## src/rtl/video_package.sv

```systemverilog
// Shared display-memory types for the text-mode video path, plus the
// write-queue FSM state encoding.
package video_package;

  localparam int DISP_ADDR_W = 12;

  typedef logic [DISP_ADDR_W-1:0] disp_addr_t;
  typedef logic [3:0]             color_t;

  typedef struct packed {
    color_t     back;
    color_t     fore;
    logic [7:0] chr;
  } disp_data_t;

  typedef enum logic [1:0] {
    Q_IDLE  = 2'd0,
    Q_DRAIN = 2'd1,
    Q_FLUSH = 2'd2
  } wr_queue_st;

endpackage

```

## src/rtl/disp_wr_fifo.sv

```systemverilog
// Storage, pointers and level for the display write queue. pop_i is only
// honoured when the queue is non-empty; a push at full needs a same-cycle pop.
module disp_wr_fifo
  import video_package::*;
#(
  parameter int DEPTH = 8,
  localparam int PW = $clog2(DEPTH),
  localparam int LW = PW + 1
) (
  input  logic          clk,
  input  logic          rst_ni,
  input  logic          push_i,
  input  disp_addr_t    push_addr_i,
  input  disp_data_t    push_data_i,
  input  logic          pop_i,
  output disp_addr_t    head_addr_o,
  output disp_data_t    head_data_o,
  output logic [LW-1:0] level_o,
  output logic          full_o
);

  localparam logic [LW-1:0] FULL_LVL = LW'(DEPTH);

  disp_addr_t     addr_mem [DEPTH];
  disp_data_t     data_mem [DEPTH];
  logic [PW-1:0]  wr_ptr;
  logic [PW-1:0]  rd_ptr;
  logic [LW-1:0]  level_q;
  logic           push_ok;
  logic           pop_ok;

  assign pop_ok  = pop_i && (level_q != '0);
  assign push_ok = push_i && ((level_q != FULL_LVL) || pop_ok);

  // Array is not reset; only the pointers and level define validity.
  always_ff @(posedge clk) begin
    if (push_ok) begin
      addr_mem[wr_ptr] <= push_addr_i;
      data_mem[wr_ptr] <= push_data_i;
    end
  end

  // Pointers wrap naturally because DEPTH is a power of two.
  always_ff @(posedge clk or negedge rst_ni) begin
    if (!rst_ni) begin
      wr_ptr  <= '0;
      rd_ptr  <= '0;
      level_q <= '0;
    end else begin
      if (push_ok) wr_ptr <= wr_ptr + 1'b1;
      if (pop_ok)  rd_ptr <= rd_ptr + 1'b1;
      case ({push_ok, pop_ok})
        2'b10:   level_q <= level_q + 1'b1;
        2'b01:   level_q <= level_q - 1'b1;
        default: level_q <= level_q;
      endcase
    end
  end

  assign head_addr_o = addr_mem[rd_ptr];
  assign head_data_o = data_mem[rd_ptr];
  assign level_o     = level_q;
  assign full_o      = (level_q == FULL_LVL);

endmodule

```

## src/rtl/disp_wr_queue.sv

```systemverilog
// Buffers CPU writes to display memory and drains them during vertical blank
// (or on an explicit flush) whenever scanout is not using the RAM port.
module disp_wr_queue
  import video_package::*;
#(
  parameter int DEPTH = 8,
  localparam int LW = $clog2(DEPTH) + 1
) (
  input  logic          clk,
  input  logic          rst_ni,
  input  logic          wr_en_i,
  input  disp_addr_t    wr_addr_i,
  input  disp_data_t    wr_data_i,
  input  logic          vblank_i,
  input  logic          flush_i,
  input  logic          ram_busy_i,
  input  logic          clear_ovf_i,
  output logic          ram_wr_en_o,
  output disp_addr_t    ram_wr_addr_o,
  output disp_data_t    ram_wr_data_o,
  output logic          full_o,
  output logic [LW-1:0] level_o,
  output logic          overflow_o,
  output wr_queue_st    state_o
);

  wr_queue_st state_q;
  disp_addr_t head_addr;
  disp_data_t head_data;
  logic       pop;
  logic       drop;

  // A push into an empty queue leaves level at 0 this cycle, so it cannot be
  // popped until the next one.
  assign pop  = (state_q != Q_IDLE) && (level_o != '0) && !ram_busy_i;
  assign drop = wr_en_i && full_o && !pop;

  disp_wr_fifo #(.DEPTH(DEPTH)) u_fifo (
    .clk         (clk),
    .rst_ni      (rst_ni),
    .push_i      (wr_en_i),
    .push_addr_i (wr_addr_i),
    .push_data_i (wr_data_i),
    .pop_i       (pop),
    .head_addr_o (head_addr),
    .head_data_o (head_data),
    .level_o     (level_o),
    .full_o      (full_o)
  );

  always_ff @(posedge clk or negedge rst_ni) begin
    if (!rst_ni) begin
      state_q <= Q_IDLE;
    end else begin
      case (state_q)
        Q_IDLE: begin
          if (flush_i)                        state_q <= Q_FLUSH;
          else if (vblank_i && level_o != '0) state_q <= Q_DRAIN;
        end
        Q_DRAIN: begin
          if (flush_i)                           state_q <= Q_FLUSH;
          else if (!vblank_i || level_o == '0)   state_q <= Q_IDLE;
        end
        Q_FLUSH: begin
          if (level_o == '0) state_q <= Q_IDLE;
        end
        default: state_q <= Q_IDLE;
      endcase
    end
  end

  // Address/data hold their last value between writes.
  always_ff @(posedge clk or negedge rst_ni) begin
    if (!rst_ni) begin
      ram_wr_en_o   <= 1'b0;
      ram_wr_addr_o <= '0;
      ram_wr_data_o <= '0;
    end else begin
      ram_wr_en_o <= pop;
      if (pop) begin
        ram_wr_addr_o <= head_addr;
        ram_wr_data_o <= head_data;
      end
    end
  end

  always_ff @(posedge clk or negedge rst_ni) begin
    if (!rst_ni)          overflow_o <= 1'b0;
    else if (clear_ovf_i) overflow_o <= 1'b0;
    else if (drop)        overflow_o <= 1'b1;
  end

  assign state_o = state_q;

endmodule

```

## config.mk

```make
export PLATFORM = ihp-sg13g2
export DESIGN_NAME = disp_wr_queue
export DESIGN_NICKNAME = d
export VERILOG_FILES = /design/src/rtl/video_package.sv /design/src/rtl/disp_wr_fifo.sv /design/src/rtl/disp_wr_queue.sv
export SDC_FILE = /design/constraint.sdc
export NUM_CORES = 1
export LEC_CHECK = 0
export BUFFER_PORTS_ARGS = -buffer_cell sg13g2_buf_2
export CORE_MARGIN = 20
export CORE_UTILIZATION = 60
export CTS_BUF_LIST = sg13g2_buf_16
export DETAILED_ROUTE_END_ITERATION = 10
export PLACE_DENSITY_LB_ADDON = 0.25
export SLEW_MARGIN = 40
export SYNTH_ARGS = -nofsm -noshare
export SYNTH_HDL_FRONTEND = slang
export SYNTH_SLANG_ARGS = --single-unit
```

## constraint.sdc

```tcl
create_clock -name clk -period 1.4 [get_ports clk]
set_input_delay 0.07 -clock clk [delete_from_list [all_inputs] [get_ports clk]]
set_output_delay 0.07 -clock clk [all_outputs]
set_load 0.03 [all_outputs]
```

==> results.py, run 1 <==
metrics = {
    "clock_tree": {
        "cts.clk_slew.worst_paths_ns": 0.02,
        "cts_max_level": 3,
        "numCtsBuffers": 43,
        "cts_root_buffer": "buf_16",
        "cts_max_path_buffers": 3,
        "clk_latency_ns": 0.26,
        "cts_tree": "done",
        "clock-sinks": 266,
    },
    "power_and_ir_drop": {
        "p_per_area_nw_per_um2": 1240,
        "cellLeakagePower_uw": 0.825,
        "ir_drop_mv": 14.0,
    },
    "cells_and_area": {
        "final_nets": 1213,
        "final_common_cell": "dfrbpq_1",
        "insertedDiodeCount": 0,
        "final_cells": 1183,
        "fin_util_pct": 74.1,
        "final_cell_mix": "dfrbpq_1, tiehi, mux2_1",
        "stdcell_area_sq_um": 26800,
        "drive_gt1_share_pct": 16.7,
        "syn_to_final_growth_pct": 21.3,
    },
    "synthesis": {
        "syn-cell-area_sq_um": 22100,
        "syn_inst": 815,
        "yosysWarningCount": 1,
        "synth_ff_type": "dfrbpq_1",
        "synth_area_per_cell_sq_um": 27.1,
        "yosysUniqueCellTypes": 33,
        "seq_area_frac_synth_pct": 58.9,
        "ys_ff_latch": 266,
    },
    "grt": {
        "grt_pass1_wl_mm": 54.6,
        "antenna_found_initial": 0,
        "grt_max_degree": 9,
        "track_usage_pct": 8.62,
        "overflow": 0,
        "first_global_vias": 7667,
    },
    "sta": {
        "drv_fanout": 0,
        "whs_ns": 0.0590,
        "slew_headroom_pct": 90.0,
        "worstMarginPinSlew_ns": 0.251,
        "min_period_ns": 1.32,
        "fin_skew_ns": 0.00624,
        "setup_viol": 0,
        "fmax_ghz": 0.758,
        "post-route-period-util_pct": 94.2,
        "finalHoldViolCount": 0,
        "slew_viol_final": 0,
    },
    "floorplanning": {
        "dieWidth_um": 232,
        "row_count": 50,
        "die_h_um": 232,
        "dieArea_sq_um": 53800,
        "core_region_area_sq_um": 36200,
        "io_pins": 72,
        "start_util_pct": 61.1,
        "well_tap_count": 0,
    },
    "worst_setup_path": {
        "critPathSlowestCell": "dfrbpq_1",
        "cp_data_required_time_ns": 1.54,
        "cp-start-kind": "flop",
        "slowest_delay_ns": 0.18,
        "endpoint_kind": "flop",
        "crit_fanout": 7,
        "path_cells": "nor3_2, and2_2, nand2_2, buf_1, nand3_1, buf_4, buf_4, mux2_1",
        "cp.arrival_ns": 1.46,
        "crit_top_cell": "buf_4",
        "worstSetupPathType": "flop to flop",
    },
    "run_status": {
        "status": "complete, no violations",
    },
    "route": {
        "routed-via-count": 6907,
        "ant_nets": 0,
        "wl_per_cell_um": 29.6,
        "drt_drc_violations_left": 0,
        "drt-initial-drc-count": 251,
        "wirelength_mm": 35.0,
        "via_per_inst": 5.84,
        "dr.pass1.iters": 4,
    },
    "placed_design": {
        "numPortBuffers": 71,
        "place_inst": 1126,
        "gp_congestion": 0.499,
        "dp_hpwl_mm": 25.0,
        "dpl-instance-area_sq_um": 24400,
    },
    "job": {
        "maxCapViolCount": 0,
    },
    "min_path": {
        "min_path_type": "input port to flop",
    },
}
report_power, final:
part / internal (uW) / switching [uW]
sequential: 15500 / 1340
combinational: 5420 / 3490
clock: 5190 / 2330
total: 26100 / 7160
worst max-delay path, delay by kind of cell, from the launching register on:
kind	cells	cell delay, ns
and+or+nand+nor	4	0.43
buffers and inverters	3	0.42
DFF	1	0.18
muxes	1	0.17
routing by layer:
| metal | up-vias | routed length, um | global-route usage [%] |
|---|---|---|---|
| Metal1 | 3709 | - | - |
| Metal2 | 3120 | 18600 | 21.1 |
| Metal3 | 78 | 16100 | 14.1 |
| Metal4 | 0 | 382 | 0 |
| Metal5 | - | 0 | 0 |
metrics by stage:
stage               power [uW]  setup slack [ns]  setup TNS [ns]
global route             34600          -0.00755         -0.0347
floorplan                23600            0.0270               0
finish                   33300            0.0811               0
CTS                      33400            0.0112               0
detailed placement       25800            -0.198          -14.25
global placement         25500            -0.181          -10.58
area by class of cell:
class / instances / area (sq um)
Timing Repair Buffer: 184 / 2040
Inverter: 4 / 21.8
Clock buffer: 50 / 2270
Sequential cell: 266 / 13000
Tie cell: 224 / 1630
Fill cell: 1365 / 9380
Multi-Input combinational cell: 455 / 7840
cells in the mapped netlist (all sizes together), types with 2 or more instances:
library cell	n	area share, %
a21oi	59	2.4
nand3	4	0.16
and3	2	0.11
dfrbpq	266	59
mux4	56	9.7
nor3	6	0.28
nor2b	29	1.2
a22oi	2	0.098
inv	4	0.098
nand2b	2	0.082
o21ai	4	0.16
nand4	6	0.30
nand2	6	0.21
nor2	36	1.2
xnor2	5	0.33
mux2	226	19
buf	89	5.5
and2	6	0.26
cells by family (layout without fill, tap and decap cells):
group / Yosys count / in the layout / share of synthesized area [%]
multiplexers: 282 / 282 / 28.3
flip-flops: 266 / 266 / 58.9
AND/OR/NAND/NOR: 100 / 100 / 3.94
buffers and inverters: 93 / 238 / 5.61
AO/OA/AOI/OAI: 67 / 67 / 2.81
XOR/XNOR: 6 / 6 / 0.394
other: 1 / 224 / 0.0328
flip-flops by register name, summed over array words and instances, names as in the netlist:
| register | flops |
|---|---|
| overflow_o | 1 |
| ram_wr_addr_o | 12 |
| ram_wr_data_o | 16 |
| ram_wr_en_o | 1 |
| state_o | 2 |
| u_fifo.addr_mem | 96 |
| u_fifo.data_mem | 128 |
| u_fifo.level_o | 4 |
| u_fifo.rd_ptr | 3 |
| u_fifo.wr_ptr | 3 |
path summary, 6_finish.rpt:
check	start	cells after the start	slack (ns)	to
min in group asynchronous	rst_ni	1	0.10	ram_wr_data_o[14]$_DFFE_PN0P_
max in group asynchronous	rst_ni	3	0.88	ram_wr_data_o[15]$_DFFE_PN0P_
worst min register to register	overflow_o$_DFFE_PN0P_	2	0.29	overflow_o$_DFFE_PN0P_
worst min-delay path	wr_data_i[1]	2	0.06	u_fifo.data_mem[5][1]$_DFFE_PP_
worst max register to register	u_fifo.level_o[2]$_DFFE_PN0P_	8	0.08	u_fifo.addr_mem[1][8]$_DFFE_PP_
worst max-delay path	u_fifo.level_o[2]$_DFFE_PN0P_	8	0.08	u_fifo.addr_mem[1][8]$_DFFE_PP_
what timing repair did:
action	in CTS	in global routing
hold endpoints to repair	3	0
gates cloned	0	0
setup buffers	4	0
hold buffers	3	0
endpoints found under the setup margin	111	44
pin swaps	3	0
gates resized for setup	0	5
Note: power is estimated with default switching activity, not from simulation.
==> inputs of run 2 (changes only) <==
ABC_AREA = 1   (was unset)
==> results.py, run 2 <==
metrics = {
    "run_status": {
        "status": "complete, no violations",
    },
    "worst_setup_path": {
        "worstSetupPathType": "flop to flop",
        "r2r_slack_ns": 0.05,
        "crit_top_cell": "nor2_2",
        "path_cells": "nor2_2, nor2_2, nor3_2, nor2_2, inv_4, nor2_2, nand2_2, buf_8, buf_1, nand2_1, o21ai_1",
        "crit_fanout": 5,
        "cp.buffers_inverters": 3,
        "r2r_end": "u_fifo.data_mem[4][8]$_DFFE_PP_",
        "critPathSlowestCell": "dfrbpq_2",
        "endpoint_kind": "flop",
        "rr_worst_depth": 11,
        "reg2reg_from": "state_o[1]$_DFFE_PN0P_",
        "crit_family": "simple AND/OR/NAND/NOR gates",
        "slowest_delay_ns": 0.20,
        "cp-start-kind": "flop",
        "cp_data_required_time_ns": 1.53,
        "cp.arrival_ns": 1.48,
    },
    "cells_and_area": {
        "largest_reg_flops": 128,
        "final_common_cell": "o21ai_1",
        "final_cell_mix": "o21ai_1, nand2_1, dfrbpq_1",
        "insertedDiodeCount": 0,
        "top_regs": "u_fifo.data_mem (128), u_fifo.addr_mem (96), ram_wr_data_o (16)",
        "regMostFlops": "u_fifo.data_mem",
        "final_cells": 1749,
        "fill_cells": 1437,
        "stdcell_area_sq_um": 27500,
        "final_nets": 1779,
        "syn_to_final_growth_pct": 25.1,
        "drive_gt1_share_pct": 13.0,
    },
    "sta": {
        "min_period_ns": 1.35,
        "fin_skew_ns": 0.00538,
        "slew_headroom_pct": 86.9,
        "whs_ns": 0.0295,
        "fmax_ghz": 0.743,
        "drv_fanout": 0,
        "finalHoldViolCount": 0,
        "worstMarginPinSlew_ns": 0.328,
        "slew_viol_final": 0,
        "post-route-period-util_pct": 96.1,
        "setup-tns-final_ns": 0,
        "setup_viol": 0,
    },
    "synthesis": {
        "yosysUniqueCellTypes": 25,
        "yosysTopAreaCell": "dfrbpq_1",
        "syn_inst": 1312,
        "synth_ff_type": "dfrbpq_1",
        "ys_ff_latch": 266,
        "yosys.cell_count.top_type": "o21ai_1",
        "yosysWarningCount": 1,
        "synth_area_per_cell_sq_um": 16.7,
        "syn-cell-area_sq_um": 22000,
        "synthTopCellsByCount": "o21ai_1, nand2_1, dfrbpq_1, nand3_1, nand2b_1",
        "synth.area.top_cells": "dfrbpq_1, o21ai_1, nand2_1",
        "synth_top_area_share_pct": 59.3,
        "seq_area_frac_synth_pct": 59.3,
    },
    "placed_design": {
        "place_inst": 1686,
        "gp_congestion": 0.528,
        "dpl-instance-area_sq_um": 24900,
        "dp_hpwl_mm": 31.8,
        "numPortBuffers": 71,
    },
    "floorplanning": {
        "dieArea_sq_um": 53500,
        "io_pins": 72,
        "dieWidth_um": 231,
        "row_count": 49,
        "start_util_pct": 62.1,
        "die_h_um": 231,
        "well_tap_count": 0,
        "core_region_area_sq_um": 35400,
    },
    "route": {
        "route.top_layer_used": "Metal5",
        "drt-metal2-wl_mm": 24.2,
        "drt-initial-drc-count": 598,
        "wl_per_cell_um": 26.1,
        "wirelength_mm": 45.6,
        "metal4_length_mm": 2.13,
        "dr_wl_metal3_mm": 19.2,
        "drt_drc_violations_left": 0,
        "dr.pass1.iters": 4,
        "ant_nets": 0,
        "routed-via-count": 10400,
        "via_per_inst": 5.95,
    },
    "min_path": {
        "min_path_type": "input port to flop",
        "hold_depth": 3,
        "holdPathEnd": "overflow_o$_DFFE_PN0P_",
        "hold_start": "wr_en_i",
    },
    "grt": {
        "antenna_found_initial": 0,
        "grt_max_degree": 9,
        "track_usage_pct": 10.9,
        "first_global_vias": 10400,
        "overflow": 0,
        "grt_pass1_wl_mm": 70.4,
    },
    "power_and_ir_drop": {
        "ir_drop_mv": 17.7,
        "power_switching_share_pct": 26.8,
        "switchingPower_uw": 8560,
        "pwr-share-seq_pct": 50.4,
        "internal_power_uw": 23400,
        "pwr-share-clk_pct": 23.5,
        "p_per_area_nw_per_um2": 1170,
        "combinationalPowerShare_pct": 26.0,
        "cellLeakagePower_uw": 0.697,
    },
    "clock_tree": {
        "cts_root_buffer": "buf_16",
        "cts.clk_slew.worst_paths_ns": 0.02,
        "cts_max_level": 3,
        "clk_latency_ns": 0.26,
        "cts_max_path_buffers": 3,
        "cts_tree": "done",
        "clock-sinks": 266,
        "numCtsBuffers": 43,
    },
    "job": {
        "maxCapViolCount": 0,
    },
}
-- run 2: cell types whose count changed after synthesis, moves of 19 or more --
cell	previous run	this run
o21ai_1	4	269
nand2_1	5	268
mux2_1	217	0
nand3_1	4	124
nand2b_1	2	96
inv_1	4	75
mux4_1	56	0
nor2b_1	29	5
a21oi_1	59	37
a22oi_1	2	21
-- run 2: layout make-up --
type / count / area, sq um / area share [%]
Clock buffer: 50 / 2270 / 8.26
Inverter: 78 / 434 / 1.58
Multi-Input combinational cell: 876 / 7600 / 27.7
Sequential cell: 266 / 13000 / 47.5
Tie cell: 224 / 1630 / 5.92
Timing Repair Buffer: 255 / 2500 / 9.12
-- run 2: worst reg2reg max path: cells and delay by family (launching register included) --
family / cells / stage delay (ns)
flops: 1 / 0.20
compound gates: 1 / 0.05
buf+inv: 3 / 0.30
simple gates: 7 / 0.66
-- run 2: routing by layer --
layer	vias up	track usage [%]
Metal5	-	0
Metal2	4811	27.8
Metal3	365	16.8
Metal1	5224	-
Metal4	6	0.317
-- run 2: timing repair --
action | in CTS | in global routing
endpoints found under the setup margin | 30 | 185
endpoints found under the hold margin | 3 | 0
hold buffers | 3 | 0
gates resized for setup | 5 | 40
pin swaps | 1 | 8
setup buffers | 1 | 9
-- run 2: kinds of logic after synthesis --
family | Yosys count | synth area share [%]
buf+inv | 169 | 6.07
compound gates | 336 | 14.3
other cells | 1 | 0.0331
flops | 266 | 59.3
simple gates | 533 | 19.8
xor+xnor | 7 | 0.463
-- run 2: worst max path at each step --
stage / endpoint / slack, ns / depth (start not counted) / startpoint
6_report: u_fifo.data_mem[4][8]$_DFFE_PP_ / 0.05 / 11 / state_o[1]$_DFFE_PN0P_
5_1_grt: u_fifo.data_mem[5][3]$_DFFE_PP_ / -0.04 / 11 / u_fifo.level_o[2]$_DFFE_PN0P_
4_1_cts: u_fifo.addr_mem[1][0]$_DFFE_PP_ / 0.002 / 11 / u_fifo.level_o[2]$_DFFE_PN0P_
3_5_place_dp: ram_wr_addr_o[7]$_DFFE_PN0P_ / -0.14 / 9 / u_fifo.level_o[2]$_DFFE_PN0P_
3_3_place_gp: ram_wr_data_o[6]$_DFFE_PN0P_ / 0.09 / 8 / u_fifo.rd_ptr[1]$_DFFE_PN0P_
2_1_floorplan: u_fifo.addr_mem[3][3]$_DFFE_PP_ / 0.20 / 11 / state_o[0]$_DFFE_PN0P_
-- run 2: power by group through the flow --
stage	combinational (uW)	clock, uW	sequential (uW)
finish	8330	7540	16100
global route	9250	7820	16400
CTS	8090	7560	16100
detailed placement	7870	0	16200
global placement	7530	0	16100
floorplan	5010	0	16200
-- run 2: per-stage QoR --
step                      utilization, %  total power (uW)  worst slack [ns]
final                               77.6             32000            0.0547
after global routing                77.6             33400           -0.0402
after CTS                           77.0             31800           0.00166
after detailed placement            70.3             24000            -0.144
after global placement              70.3             23600            0.0901
after floorplan                        -             21200             0.197
==> inputs of run 3 (changes only) <==
CELL_PAD_IN_SITES_DETAIL_PLACEMENT = 0   (was unset)
CELL_PAD_IN_SITES_GLOBAL_PLACEMENT = 1   (was unset)
CORE_UTILIZATION = 49   (was 60)
SKIP_LAST_GASP = 1   (was unset)
==> results.py, run 3 (synthesized netlist as in run 2, its figures left out) <==
metrics = {
    "cells_and_area": {
        "final_common_cell": "o21ai_1",
        "insertedDiodeCount": 0,
        "top_regs": "u_fifo.data_mem (128), u_fifo.addr_mem (96), ram_wr_data_o (16)",
        "stdcell_area_sq_um": 27400,
        "drive_gt1_share_pct": 14.2,
        "regMostFlops": "u_fifo.data_mem",
        "final_nets": 1765,
        "largest_reg_flops": 128,
        "final_cell_mix": "o21ai_1, nand2_1, dfrbpq_1",
        "syn_to_final_growth_pct": 24.9,
    },
    "power_and_ir_drop": {
        "p_per_area_nw_per_um2": 1160,
        "switchingPower_uw": 8260,
        "power_switching_share_pct": 26.1,
        "cellLeakagePower_uw": 1.21,
        "pwr-share-seq_pct": 50.8,
        "p_total_uw": 31700,
        "ir_drop_mv": 30.0,
        "combinationalPowerShare_pct": 25.3,
        "internal_power_uw": 23400,
        "pwr-share-clk_pct": 23.9,
    },
    "sta": {
        "rsz0062_at_grt": "yes",
        "fin_skew_ns": 0.00626,
        "fmax_ghz": 0.742,
        "slew_viol_final": 0,
        "finalHoldViolCount": 0,
        "fin_ws_ns": 0.0529,
        "setup_viol": 0,
        "min_period_ns": 1.35,
        "setup-tns-final_ns": 0,
        "slew_headroom_pct": 88.6,
        "drv_fanout": 0,
        "worstMarginPinSlew_ns": 0.287,
        "post-route-period-util_pct": 96.2,
    },
    "worst_setup_path": {
        "slowest_delay_ns": 0.19,
        "cp_data_required_time_ns": 1.53,
        "cp-start-kind": "flop",
        "worstSetupPathType": "flop to flop",
        "cp.arrival_ns": 1.47,
        "path_cells": "nor2_2, nor2_2, nor3_2, nor2_2, inv_2, nor2_2, nand2_2, buf_4, buf_8, o21ai_1",
        "crit_top_cell": "nor2_2",
        "critPathSlowestCell": "dfrbpq_2",
        "crit_fanout": 8,
        "rr_worst_depth": 10,
        "endpoint_kind": "flop",
    },
    "run_status": {
        "status": "complete, no violations",
    },
    "clock_tree": {
        "numCtsBuffers": 43,
        "cts_root_buffer": "buf_16",
        "cts_tree": "done",
        "cts_max_level": 3,
        "cts_max_path_buffers": 3,
        "clk_latency_ns": 0.26,
        "cts.clk_slew.worst_paths_ns": 0.02,
        "clock-sinks": 266,
    },
    "grt": {
        "overflow": 0,
        "track_usage_pct": 8.93,
        "first_global_vias": 9967,
        "metal4_usage_pct": 0.0277,
        "top_usage_layer": "Metal2",
        "grt_pass1_wl_mm": 66.6,
        "antenna_found_initial": 0,
        "grt_use_metal2_pct": 21.6,
        "grt_max_degree": 9,
        "grt_use_metal3_pct": 14.8,
    },
    "placed_design": {
        "dp_hpwl_mm": 31.2,
        "place_ws_ns": -0.0113,
        "dpl-instance-area_sq_um": 24800,
        "gp_congestion": 0.473,
        "numPortBuffers": 71,
    },
    "floorplanning": {
        "row_count": 55,
        "start_util_pct": 50.0,
        "die_h_um": 252,
        "dieArea_sq_um": 63300,
        "core_region_area_sq_um": 43900,
        "dieWidth_um": 252,
        "io_pins": 72,
        "well_tap_count": 0,
    },
    "route": {
        "wirelength_mm": 43.2,
        "drt-initial-drc-count": 457,
        "drt_drc_violations_left": 0,
        "via_per_inst": 5.56,
        "routed-via-count": 9640,
        "ant_nets": 0,
        "dr.pass1.iters": 5,
        "wl_per_cell_um": 24.9,
    },
    "min_path": {
        "min_path_type": "input port to asynchronous set/reset pin",
    },
    "job": {
        "maxCapViolCount": 0,
    },
}
run 3: routing by layer:
| metal | share of wire [%] | vias up | wire, um |
|---|---|---|---|
| Metal2 | 53 | 4326 | 23000 |
| Metal3 | 45 | 122 | 19300 |
| Metal5 | 0.062 | - | 27 |
| Metal4 | 2.0 | 2 | 870 |
| Metal1 | - | 5190 | - |
run 3: final timing paths:
check | from | endpoint | slack, ns
max | state_o[0]$_DFFE_PN0P_ | u_fifo.data_mem[4][11]$_DFFE_PP_ | 0.05
min | rst_ni | ram_wr_addr_o[11]$_DFFE_PN0P_ | 0.08
max reg2reg | state_o[0]$_DFFE_PN0P_ | u_fifo.data_mem[4][11]$_DFFE_PP_ | 0.05
min reg2reg | u_fifo.addr_mem[1][0]$_DFFE_PP_ | u_fifo.addr_mem[1][0]$_DFFE_PP_ | 0.28
max in group asynchronous | rst_ni | ram_wr_addr_o[2]$_DFFE_PN0P_ | 0.90
min in group clk | ram_busy_i | u_fifo.rd_ptr[0]$_DFFE_PN0P_ | 0.08
run 3: area by class of cell:
| type | count | area (sq um) |
|---|---|---|
| fillers | 2269 | 16500 |
| flip-flops and latches | 266 | 13000 |
| multi-input cells | 876 | 7600 |
| repair buffers | 241 | 2450 |
| clock buffers | 50 | 2270 |
| tie cells | 224 | 1630 |
| inverters | 78 | 430 |
run 3: timing repair:
item                       CTS  global route
hold buffers                 4             0
resized for setup            2            56
setup buffers                1             5
pin swaps                    1             6
setup endpoints to repair    7           199
hold endpoints to repair     3             0
run 3: power by group through the flow:
stage / logic (uW) / clock network [uW] / registers (uW)
after floorplan: 5010 / 0 / 16200
after global placement: 7630 / 0 / 16100
after detailed placement: 7800 / 0 / 16200
after CTS: 7880 / 7620 / 16100
after global routing: 8980 / 7910 / 16300
final: 8010 / 7570 / 16100
run 3: worst max-delay path, delay by kind of cell (launching register included):
| family | cells | cell delay, ns |
|---|---|---|
| compound gates | 1 | 0.07 |
| simple gates | 6 | 0.63 |
| flops | 1 | 0.19 |
| buf+inv | 3 | 0.33 |
run 3: through the flow:
stage,util (%),instances,hold slack [ns]
floorplan,-,1535,0.126
global placement,56.5,1675,0.187
detailed placement,56.5,1675,0.189
CTS,61.8,1730,0.0504
global route,62.4,1735,0.0614
finish,62.4,1735,0.0797
